[src/rtl/array_div_sequential.sv]
// Sequential restoring divider: 2W-bit dividend / W-bit divisor -> 2W-bit quotient, W-bit remainder.
// Latency 2W cycles from the accepting edge; results and done appear just after edge k+2W.
// Backpressure: start is honoured only while ready=1; a start during busy is dropped, not queued.
module array_div_sequential #(
    parameter int W = 4
) (
    input  logic             clk,
    input  logic             rst_n,
    input  logic             start,
    input  logic [2*W-1:0]   dividend,
    input  logic [W-1:0]     divisor,
    output logic             ready,
    output logic             busy,
    output logic             done,
    output logic [2*W-1:0]   quotient,
    output logic [W-1:0]     remainder,
    output logic             dbz
);

    localparam int              CW   = (2 * W > 1) ? $clog2(2 * W) : 1;
    localparam logic [CW-1:0]   LAST = CW'(2 * W - 1);

    typedef enum logic {
        IDLE = 1'b0,
        RUN  = 1'b1
    } state_t;

    state_t           state;
    logic [CW-1:0]    cnt;
    logic [2*W-1:0]   dvd;
    logic [W-1:0]     dvs;
    logic [W:0]       pr;
    logic             dbz_w;

    logic [W:0]       pr_shift;
    logic [W:0]       pr_next;
    logic             qbit;
    logic [2*W-1:0]   dvd_next;

    // One restoring step: bring in the next dividend bit, subtract if it fits.
    always_comb begin
        pr_shift = {pr[W-1:0], dvd[2*W-1]};
        qbit     = (pr_shift >= {1'b0, dvs});
        pr_next  = qbit ? (pr_shift - {1'b0, dvs}) : pr_shift;
        dvd_next = {dvd[2*W-2:0], qbit};
    end

    assign busy  = (state == RUN);
    assign ready = ~busy;

    always_ff @(posedge clk or negedge rst_n) begin
        if (!rst_n) begin
            state     <= IDLE;
            cnt       <= '0;
            dvd       <= '0;
            dvs       <= '0;
            pr        <= '0;
            dbz_w     <= 1'b0;
            done      <= 1'b0;
            quotient  <= '0;
            remainder <= '0;
            dbz       <= 1'b0;
        end else begin
            done <= 1'b0;
            case (state)
                IDLE: begin
                    if (start) begin
                        dvd   <= dividend;
                        dvs   <= divisor;
                        pr    <= '0;
                        cnt   <= '0;
                        dbz_w <= (divisor == '0);
                        state <= RUN;
                    end
                end
                RUN: begin
                    pr  <= pr_next;
                    dvd <= dvd_next;
                    cnt <= cnt + 1'b1;
                    if (cnt == LAST) begin
                        // With a zero divisor every step "fits", so the quotient is
                        // naturally all ones; the remainder is forced to zero.
                        quotient  <= dvd_next;
                        remainder <= dbz_w ? '0 : pr_next[W-1:0];
                        dbz       <= dbz_w;
                        done      <= 1'b1;
                        state     <= IDLE;
                    end
                end
                default: state <= IDLE;
            endcase
        end
    end

endmodule
[config.mk]
export PLATFORM = ihp-sg13g2
export DESIGN_NAME = array_div_sequential
export DESIGN_NICKNAME = d
export VERILOG_FILES = /design/src/rtl/array_div_sequential.sv
export SDC_FILE = /design/constraint.sdc
export NUM_CORES = 1
export LEC_CHECK = 0
export ABC_AREA = 1
export BUFFER_PORTS_ARGS = -buffer_cell sg13g2_buf_2
export CAP_MARGIN = 20
export CORE_UTILIZATION = 28
export CTS_CLUSTER_SIZE = 7
export DETAILED_ROUTE_END_ITERATION = 10
export GPL_ROUTABILITY_DRIVEN = 0
export GPL_TIMING_DRIVEN = 0
export SLEW_MARGIN = 5
export SYNTH_ARGS = -nofsm -noshare
export SYNTH_HDL_FRONTEND = slang
export SYNTH_SLANG_ARGS = --single-unit
[constraint.sdc]
create_clock -name clk -period 1.2 [get_ports clk]
set_clock_uncertainty 0.2 [all_clocks]
set_input_delay 0.06 -clock clk [delete_from_list [all_inputs] [get_ports clk]]
set_output_delay 0.06 -clock clk [all_outputs]
set_load 0.02 [all_outputs]
* After elaboration in Yosys (flattened, before gate mapping)
Index checks and enable logic that the tools add are counted.
Cells by class: reductions and logical operators 3, $lt $le $gt $ge 1, bitwise gates (word level) 1, muxes and demuxes 13, equal/unequal tests 2, add/subtract/negate cells 2
Operator list (number):
- $pmux W8 S2 | 1
- $mux W4 | 3
- $mux W8 | 1
- $pmux W4 S2 | 1
- $pmux W3 S2 | 1
- $ge A5 B4 Y1 | 1
- $logic_not A4 Y1 | 1
- $mux W1 | 4
- $reduce_and A2 Y1 | 2
- $sub A4 B4 Y4 | 1
- $add A3 B1 Y3 const B | 1
- $eq A3 B3 Y1 const B | 1
- $mux W3 | 1
- $ne A2 B2 Y1 const B | 1
- $pmux W1 S2 | 1
- $not A1 Y1 | 1
Storage, ports and cells: flip-flop bits (word level) 35, input port bits 15, output and inout port bits 16

* Depth between registers and ports, before layout
Gate-level depths: netlist of run 1.
depth after elaboration 3, gate-level depth with buffers 11, mapped depth without buffers 11

* Worst setup path after synthesis of run 1
OpenSTA, ideal clock, no wires.
path type register -> register, start point reg state, in the netlist busy, end point reg remainder[3], library setup time 0.127 ns, stages on the path, launching flop included 9, arrival time 0.888 ns, setup slack -0.015 ns, period minus slack after synthesis 1.215 ns, buffers on the path 2, path through dfrbpq_1 > buf_8 > inv_1 > nor2_2 > buf_8 > inv_2 > nor2_2 > nand3_1 > o21ai_1
On the way: word-level cells in the longest chain between the ends 1
Ends and longest elaborated chain:
- from (decl) | RTL line 28 | state_t state;
- from (signal assigned) | RTL line 53 | state <= IDLE;
- from (signal assigned) | RTL line 73 | state <= RUN;
- from (signal assigned) | RTL line 87 | state <= IDLE;
- $reduce_and A2 Y1 (no line)
- to (signal assigned) | RTL line 84 | remainder <= dbz_w ? '0 : pr_next[W-1:0];
- to (decl) | RTL line 16 | output logic [W-1:0] remainder,
Every way passes these cells. A chain may end at the register's enable or synchronous reset.

* Final worst setup path of run 1
start point reg dvs[0], end point reg pr[1]
On the way: word-level cells in the longest chain between the ends 3
Ends and longest elaborated chain:
- from (decl) | RTL line 31 | logic [W-1:0] dvs;
- from (signal assigned) | RTL line 69 | dvs <= divisor;
- $sub A4 B4 Y4 or $ge A5 B4 Y1 (tied branches) | RTL line 44, 43
- $mux W4 * | RTL line 44 | pr_next = qbit ? (pr_shift - {1'b0, dvs}) : pr_shift;
- $pmux W4 S2 * | RTL line 65 | case (state)
- to (signal assigned) | RTL line 77 | pr <= pr_next;
- to (decl) | RTL line 32 | logic [W:0] pr;
Every way passes the cells marked *; elsewhere a longest branch is shown, timed or not.

==> results by group, run 1 <==
Pwr
  • Maximum VDD drop: 11100 uV
  • Int Pwr: 3.50 mW
  • Pwr dens: 1240 nW/um2
  • Switching Share: 0.287
  • Combinational Power Share: 0.357
  • Flop pwr share: 0.528
  • Clock power share: 0.115
  • Leak: 402 nW
  • P_sw: 1.41 mW

Global routing
  • Largest net degree at the start of global routing: 9
  • First-pass GRT wire length: 8.65 mm
  • Initial antenna violation count: 0
  • Gr ovfl total: 0
  • Number of global-route vias before repair: 1395
  • Global-route usage over all layers: 0.0419

Yosys
  • Synth Register Bits: 35
  • Cell count after synthesis: 168
  • Synth cell types: 20
  • Syn_nets: 183
  • Leading area contributor after synthesis: dfrbpq_1
  • Average size of a mapped cell: 17.4 um2
  • Main synth FF type: dfrbpq_1
  • Top post-synthesis cells by area: dfrbpq_1, nand2_1, nand3_1, mux2_1, o21ai_1
  • Cell with the most instances after synthesis: nand2_1
  • Area share of the largest cell type after synthesis: 0.588
  • Mapped cell area: 2920 um2
  • Commonest cells in the netlist: nand2_1, dfrbpq_1, nand3_1, inv_1
  • Seq/Total Area, Yosys: 0.588
  • Synth warn: 1

Die
  • Core area: 10000 um2
  • Die ar.: 18800 um2
  • FP Rows: 26
  • Initial core utilization: 0.292
  • Io pins: 31
  • Die Ht: 137 um
  • TAP cells: 0
  • Die Wd: 137 um

Timing
  • Pins Over Slew Limit: 0
  • Min Tclk post-route: 1190 ps
  • Worst-margin pin slew: 228 ps
  • Slew headroom: 0.909
  • Max-fanout violation count: 0
  • Period utilization: 0.992
  • Count of final hold-check violations: 0
  • Setup Viol. Count Final: 0
  • Fmax: 840 MHz
  • Unrepaired setup endpoints after global routing: yes
  • TNS Setup: 0 ps
  • Hold WS: 90.4 ps

Clocking
  • Clk slew on worst S/H paths: 40 ps
  • Root buffer cell: buf_4
  • CTS Buffer Depth: 2
  • TritonCTS sink count: 35
  • Cts bufs inserted: 9
  • Worst-Skew Late Latency: 230 ps
  • CTS tree: built
  • H-tree levels: 3

Detailed routing
  • Wire per inst: 21.7 um
  • DRC violations left: 0
  • Drt initial violations: 82
  • DR vias/cell: 5.40
  • DR vias: 1399
  • Pre-antenna DRT Iters: 4
  • ANT nets after route: 0
  • Routed wire length: 5.63 mm

Min path
  • Worst Hold Class: reg2reg

Placement
  • IO Port Bufs: 30
  • Dpl cells: 208
  • Detail Placement HPWL: 3.82 mm

Setup path
  • Req. time, crit path: 1110 ps
  • Arr. time, crit path: 1100 ps
  • CP Capture Type: flop
  • Setup CP Type: reg2reg
  • Crit-path most repeated cell: nand2_2
  • Crit path max fanout: 6
  • Cell chain of the critical path: inv_2 > nor2_2 > o21ai_1 > nand2_1 > nand2_2 > nand2_2 > nand2_2 > inv_2 > nand2b_1 > nand3_1 > nand2_1
  • Crit-path leading delay family: simple AND/OR/NAND/NOR gates
  • CP bufs+invs: 2
  • Crit path largest cell delay: 200 ps
  • CP max-delay cell: dfrbpq_2
  • Critical Path Source Type: flop

Flow run
  • Max Cap Violations: 0

Cells and area
  • Post-Layout Cell Count: 259
  • Share of layout cells above drive strength 1: 0.286
  • Core occupancy in the finished layout: 0.395
  • N_diodes: 0
  • Area grow syn2layout: 35.4%
  • Final-stage net count: 271

Status
  • Outcome: complete, no violations
==> registers in the layout, indices dropped and copies added (netlist names) <==
name and flops:
dvd 8, quotient 8, dvs 4, pr 4, remainder 4, cnt 3, busy 1, dbz 1
dbz_w 1, done 1
==> area by class of cell <==
type	count	area [um2]
sequential	35	1730
fill	629	6050
buffer	5	70.8
clock buffer	9	131
multi-input combinational	114	1070
timing repair buffer	77	820
inverter	14	103
clock inverter	5	27.2
==> cells by family after synthesis <==
kind of cell	share of synthesized area
xor+xnor	0.0199
flops	0.588
mux	0.0498
buf+inv	0.0529
simple gates	0.245
compound gates	0.0448
==> what timing repair did <==
action | CTS | global route
hold buffers | 13 | 0
setup buffers | 7 | 17
endpoints found under the hold margin | 14 | 0
setup endpoints to repair | 26 | 17
gates resized for setup | 16 | 12
pin swaps | 6 | 6
cloned | 0 | 0
==> worst paths after layout <==
kind / slack, ps / startpoint / depth (start not counted) / endpoint
max in group asynchronous: 560 / rst_n / 3 / quotient[6]
min in group asynchronous: 120 / rst_n / 3 / quotient[1]
setup / recovery: 10 / dvs[0] / 11 / pr[1]
setup reg to reg: 10 / dvs[0] / 11 / pr[1]
hold reg to reg: 90 / quotient[0] / 2 / quotient[0]
hold / removal: 90 / quotient[0] / 2 / quotient[0]
==> power by group through the flow <==
stage / logic (mW) / registers (mW) / clock network [mW]
floorplan: 0.922 / 2.68 / 0
global placement: 1.41 / 2.60 / 0
detailed placement: 1.46 / 2.61 / 0
CTS: 1.61 / 2.59 / 0.576
global route: 1.96 / 2.65 / 0.632
finish: 1.75 / 2.59 / 0.564
==> cell usage in the layout (no fill, tap or decap), types with 3 or more instances in the layout <==
master	n
a21oi_1	3
buf_1	30
buf_2	34
buf_4	10
dfrbpq_1	28
dfrbpq_2	7
dlygate4sd3_1	13
inv_1	12
inv_2	5
mux2_1	8
nand2_1	50
nand2_2	6
nand2b_1	4
nand3_1	19
nor2_2	5
o21ai_1	8
xnor2_1	4
==> per-stage QoR <==
stage	power, mW	area, um2	setup WS [ps]
after floorplan	3.60	2920	39.6
after global placement	4.01	3190	-55.2
after detailed placement	4.07	3260	-338
after CTS	4.78	3750	0.324
after global routing	5.24	3950	-91.5
final	4.91	3950	9.61
==> layer usage <==
layer | track usage | wire length, um | up-vias
Metal1 | - | - | 747
Metal2 | 0.111 | 3010 | 626
Metal3 | 0.0628 | 2500 | 26
Metal4 | 0 | 109 | 0
Metal5 | 0 | 0 | -
==> worst register-to-register path, stage delays in order (launching register included) <==
cell and delay (ps):
dfrbpq_2 200, inv_2 30, nor2_2 60, o21ai_1 80, nand2_1 50, nand2_2 70, nand2_2 40, nand2_2 100
inv_2 60, nand2b_1 70, nand3_1 50, nand2_1 60
(Power assumes the default switching activity.)
==> run 2, diff against run 1 <==
- CORE_MARGIN: not set -> 20
- RECOVER_POWER: not set -> 100
==> run 2 against run 1 <==
Effect of this change:
- critical path depth shrank 3
- register-to-register slack lost 30 ps
- hold slack lost 45 ps
- non-clock buffer count grew 1
- critical endpoint is now quotient[3]
- highest routed layer unchanged
- die area grew 7.4%
- the flow now finishes with violations (negative setup slack)
- largest power group unchanged
==> results by group, run 2 (synthesis gave the netlist of run 1 again) <==
Status
  • Outcome: complete, but fails checks
  • Failing checks: negative setup slack

Cells and area
  • Commonest non-fill, non-tap cell in the layout: nand2_1
  • Area taken by multi-input logic gates: 1060 um2
  • Largest regs: dvd (8), quotient (8)
  • Share of layout cells above drive strength 1: 0.212
  • Layout fillers: 632
  • Commonest cells after routing, fill and taps aside: nand2_1, buf_1, dfrbpq_1
  • Area grow syn2layout: 33.9%
  • Final-stage net count: 272
  • Seq. cell area: 1730 um2
  • Core occupancy in the finished layout: 0.391
  • N_diodes: 0
  • Final instance area: 3910 um2

Pwr
  • Leak: 405 nW
  • Combinational Power Share: 0.353
  • Maximum VDD drop: 9460 uV
  • Flop pwr share: 0.532
  • Clock power share: 0.115
  • P_sw: 1.42 mW
  • Pwr dens: 1250 nW/um2
  • Switching Share: 0.291
  • Int Pwr: 3.45 mW

Global routing
  • First-pass GRT wire length: 8.56 mm
  • Largest net degree at the start of global routing: 9
  • Number of global-route vias before repair: 1358
  • Global-route usage over all layers: 0.0393
  • Gr ovfl total: 0
  • Initial antenna violation count: 0

Detailed routing
  • DR top layer: Metal4
  • DRC violations left: 0
  • Wire per inst: 22.2 um
  • ANT nets after route: 0
  • DR vias: 1401
  • Drt initial violations: 69
  • Routed wire length: 5.78 mm
  • WL Metal4: 165 um
  • DR vias/cell: 5.39
  • DRT Metal2 WL: 3.11 mm
  • Pre-antenna DRT Iters: 4
  • Wire length on Metal3: 2.50 mm

Die
  • TAP cells: 0
  • Core area: 10000 um2
  • FP Rows: 26
  • Io pins: 31
  • Initial core utilization: 0.292
  • Die Wd: 142 um
  • Die Ht: 142 um
  • Die ar.: 20200 um2

Clocking
  • Cts bufs inserted: 9
  • H-tree levels: 3
  • Worst-Skew Late Latency: 220 ps
  • Clk slew on worst S/H paths: 40 ps
  • CTS Buffer Depth: 2
  • TritonCTS sink count: 35
  • CTS tree: built
  • Root buffer cell: buf_4

Min path
  • Worst Hold Class: in2async

Setup path
  • Setup CP Type: reg2reg
  • Crit path largest cell delay: 190 ps
  • Arr. time, crit path: 1120 ps
  • Cell chain of the critical path: and3_1 > inv_2 > nor2_2 > buf_8 > buf_16 > buf_1 > buf_2 > mux2_1
  • CP max-delay cell: dfrbpq_2
  • Crit path max fanout: 6
  • CP Capture Type: flop
  • Req. time, crit path: 1100 ps
  • Critical Path Source Type: flop

Placement
  • Detail Placement HPWL: 4.02 mm
  • IO Port Bufs: 30
  • Placed cell area: 3260 um2

Timing
  • Slew headroom: 0.899
  • Count of final hold-check violations: 0
  • Setup Viol. Count Final: 1
  • Setup ws final: -21.0 ps
  • Min Tclk post-route: 1220 ps
  • Pins Over Slew Limit: 0
  • Fmax: 819 MHz
  • Max-fanout violation count: 0
  • Unrepaired setup endpoints after global routing: yes
  • Period utilization: 1.02
  • Worst-margin pin slew: 253 ps

Flow run
  • Max Cap Violations: 0
run 2: cell types whose count changed in the layout (fill, tap and decap cells not counted), sizes merged:
cell,change
buf,+1
run 2: final cells by class:
class / count / area share
clock inverter: 5 / 0.00697
multi-input combinational: 114 / 0.272
inverter: 14 / 0.0265
buffer: 5 / 0.0176
clock buffer: 9 / 0.0334
timing repair buffer: 78 / 0.201
sequential: 35 / 0.442
run 2: power groups by stage:
stage	sequential (mW)	combinational, mW	clock (mW)
detailed placement	2.61	1.48	0
CTS	2.60	1.61	0.575
global placement	2.60	1.41	0
floorplan	2.68	0.922	0
global route	2.63	1.90	0.622
finish	2.59	1.72	0.561
run 2: layer usage:
| metal | vias up | track usage |
|---|---|---|
| Metal1 | 748 | - |
| Metal3 | 30 | 0.0610 |
| Metal2 | 623 | 0.101 |
| Metal5 | - | 0 |
| Metal4 | 0 | 0 |
run 2: timing repair:
action,in CTS,in global routing
endpoints found under the setup margin,26,19
setup buffers,6,20
endpoints found under the hold margin,13,0
gates cloned,0,0
hold buffers,13,0
pin swaps,8,8
gates resized for setup,16,11
run 2: path summary, 6_finish.rpt:
kind	cells after the start	slack [ps]	to	from
max	8	-20	quotient[3]	cnt[1]
max in group asynchronous	3	430	busy	rst_n
min reg2reg	2	90	dbz	dbz
min	2	50	quotient[2]	rst_n
min in group clk	2	90	dbz	dbz
max reg2reg	8	-20	quotient[3]	cnt[1]
run 2: critical path, delay by kind of cell, from the launching register on:
kind,cells,cell delay [ps]
buffers and inverters,5,330
DFF,1,190
and+or+nand+nor,2,190
muxes,1,170
run 2: metrics by stage:
| step | hold WS (ps) | power (mW) | setup slack, ps | cells | TNS [ps] |
|---|---|---|---|---|---|
| 6_report | 45.6 | 4.87 | -21.0 | 260 | -21.0 |
| 5_1_grt | 66.4 | 5.16 | -63.2 | 260 | -464 |
| 4_1_cts | 18.6 | 4.78 | -15.2 | 240 | -25.0 |
| 3_5_place_dp | 14.2 | 4.09 | -369 | 207 | -3250 |
| 3_3_place_gp | 10.3 | 4.01 | -60.3 | 198 | -235 |
| 2_1_floorplan | -59.0 | 3.60 | 39.6 | 168 | 0 |
==> run 3, diff against run 2 <==
- TNS_END_PERCENT: not set -> 30
==> run 3 against run 2 <==
Effect of this change:
- the run now ends clean
- fmax increased by 2.6%
- design area decreased by 0.51%
- sequential cell count unchanged
- register-to-register slack improved by 30 ps
- count of clock-buffer cells in the layout unchanged
- first-iteration DRC count increased by 7.2%
- via count decreased by 1.0%
- critical path type unchanged
- largest cell class unchanged
- largest power group unchanged
==> results by group, run 3 (synthesis gave the netlist of run 1 again) <==
Cells and area
  • Commonest non-fill, non-tap cell in the layout: nand2_1
  • Largest regs: dvd (8), quotient (8)
  • Final-stage net count: 269
  • Commonest cells after routing, fill and taps aside: nand2_1, buf_1, dfrbpq_1
  • Post-Layout Cell Count: 257
  • Share of layout cells above drive strength 1: 0.218
  • Core occupancy in the finished layout: 0.389
  • N_diodes: 0
  • Area grow syn2layout: 33.2%

Global routing
  • Largest net degree at the start of global routing: 9
  • Initial antenna violation count: 0
  • First-pass GRT wire length: 8.56 mm
  • Global-route usage over all layers: 0.0393
  • Gr ovfl total: 0
  • Number of global-route vias before repair: 1358

Clocking
  • Clk slew on worst S/H paths: 40 ps
  • CTS Buffer Depth: 2
  • CTS tree: built
  • Root buffer cell: buf_4
  • Worst-Skew Late Latency: 220 ps
  • H-tree levels: 3
  • TritonCTS sink count: 35
  • Cts bufs inserted: 9

Setup path
  • Setup CP Type: reg2reg
  • Req. time, crit path: 1100 ps
  • Arr. time, crit path: 1090 ps
  • Crit-path most repeated cell: nand2_2
  • CP max-delay cell: dfrbpq_2
  • Crit path largest cell delay: 190 ps
  • Cell chain of the critical path: inv_2 > nor2_2 > o21ai_1 > nand2_1 > nand2_2 > nand2_2 > nand2_2 > nand2_2 > nand2_2 > nand3_1 > nand2_1
  • Crit path max fanout: 6
  • Critical Path Source Type: flop
  • CP Capture Type: flop

Timing
  • Worst-margin pin slew: 254 ps
  • Period utilization: 0.992
  • Count of final hold-check violations: 0
  • Pins Over Slew Limit: 0
  • Max-fanout violation count: 0
  • Slew headroom: 0.899
  • Fmax: 840 MHz
  • Min Tclk post-route: 1190 ps
  • Setup ws final: 9.80 ps
  • Unrepaired setup endpoints after global routing: yes
  • Hold WS: 47.0 ps
  • Setup Viol. Count Final: 0

Pwr
  • Flop pwr share: 0.532
  • Maximum VDD drop: 9440 uV
  • P_sw: 1.42 mW
  • Leak: 407 nW
  • Switching Share: 0.291
  • Int Pwr: 3.45 mW
  • Pwr dens: 1250 nW/um2
  • Clock power share: 0.116
  • Combinational Power Share: 0.352

Die
  • Die Wd: 142 um
  • Die Ht: 142 um
  • FP Rows: 26
  • Die ar.: 20200 um2
  • TAP cells: 0
  • Core area: 10000 um2
  • Initial core utilization: 0.292
  • Io pins: 31

Detailed routing
  • DR vias: 1387
  • Pre-antenna DRT Iters: 4
  • DRC violations left: 0
  • Drt initial violations: 74
  • Wire per inst: 22.4 um
  • ANT nets after route: 0
  • Routed wire length: 5.76 mm
  • DR vias/cell: 5.40

Placement
  • IO Port Bufs: 30
  • Pre-CTS setup slack: -369 ps
  • Detail Placement HPWL: 4.02 mm
  • Dpl cells: 207

Min path
  • Worst Hold Class: in2async

Flow run
  • Max Cap Violations: 0

Status
  • Outcome: complete, no violations
## run 3: cell type report
| cell class | instances | area, um2 |
|---|---|---|
| multi-input combinational | 114 | 1060 |
| buffer | 5 | 70.8 |
| inverter | 14 | 103 |
| sequential | 35 | 1730 |
| clock buffer | 9 | 131 |
| clock inverter | 5 | 27.2 |
| fill | 631 | 6110 |
| timing repair buffer | 75 | 764 |
## run 3: power by group through the flow
stage | clock (mW) | sequential, mW | combinational [mW]
after floorplan | 0 | 2.68 | 0.922
after global placement | 0 | 2.60 | 1.41
after detailed placement | 0 | 2.61 | 1.48
after CTS | 0.575 | 2.60 | 1.61
after global routing | 0.622 | 2.63 | 1.89
final | 0.562 | 2.59 | 1.71
## run 3: worst paths after layout
path,startpoint,endpoint,slack [ps],depth (start not counted)
min in group clk,dbz,dbz,90,2
max reg2reg,dvs[0],remainder[0],10,11
max in group asynchronous,rst_n,busy,430,3
min,rst_n,quotient[2],50,2
max,dvs[0],remainder[0],10,11
min reg2reg,dbz,dbz,90,2
## run 3: per-layer routing
layer | track usage | wire length, um | vias up
Metal4 | 0 | 176 | 0
Metal5 | 0 | 0 | -
Metal3 | 0.0610 | 2470 | 31
Metal1 | - | - | 742
Metal2 | 0.101 | 3110 | 614
## run 3: per-stage QoR
stage                     power, mW  cell area, um2  setup TNS, ps
after detailed placement       4.09            3260          -3250
final                          4.87            3890              0
after CTS                      4.78            3740          -25.0
after global placement         4.01            3190           -235
after global routing           5.15            3890           -397
after floorplan                3.60            2920              0
## run 3: worst max-delay path: cells and delay by family, from the launching register on
kind,cells,cell delay [ps]
buffers and inverters,1,30
flip-flops,1,190
AND/OR/NAND/NOR,9,540
AO/OA/AOI/OAI,1,120
## run 3: what timing repair did
item	in CTS	in global routing
cloned	0	0
resized for setup	16	10
hold endpoints to repair	13	0
hold buffers	13	0
setup buffers	6	17
pin swaps	8	8
setup endpoints to repair	26	19
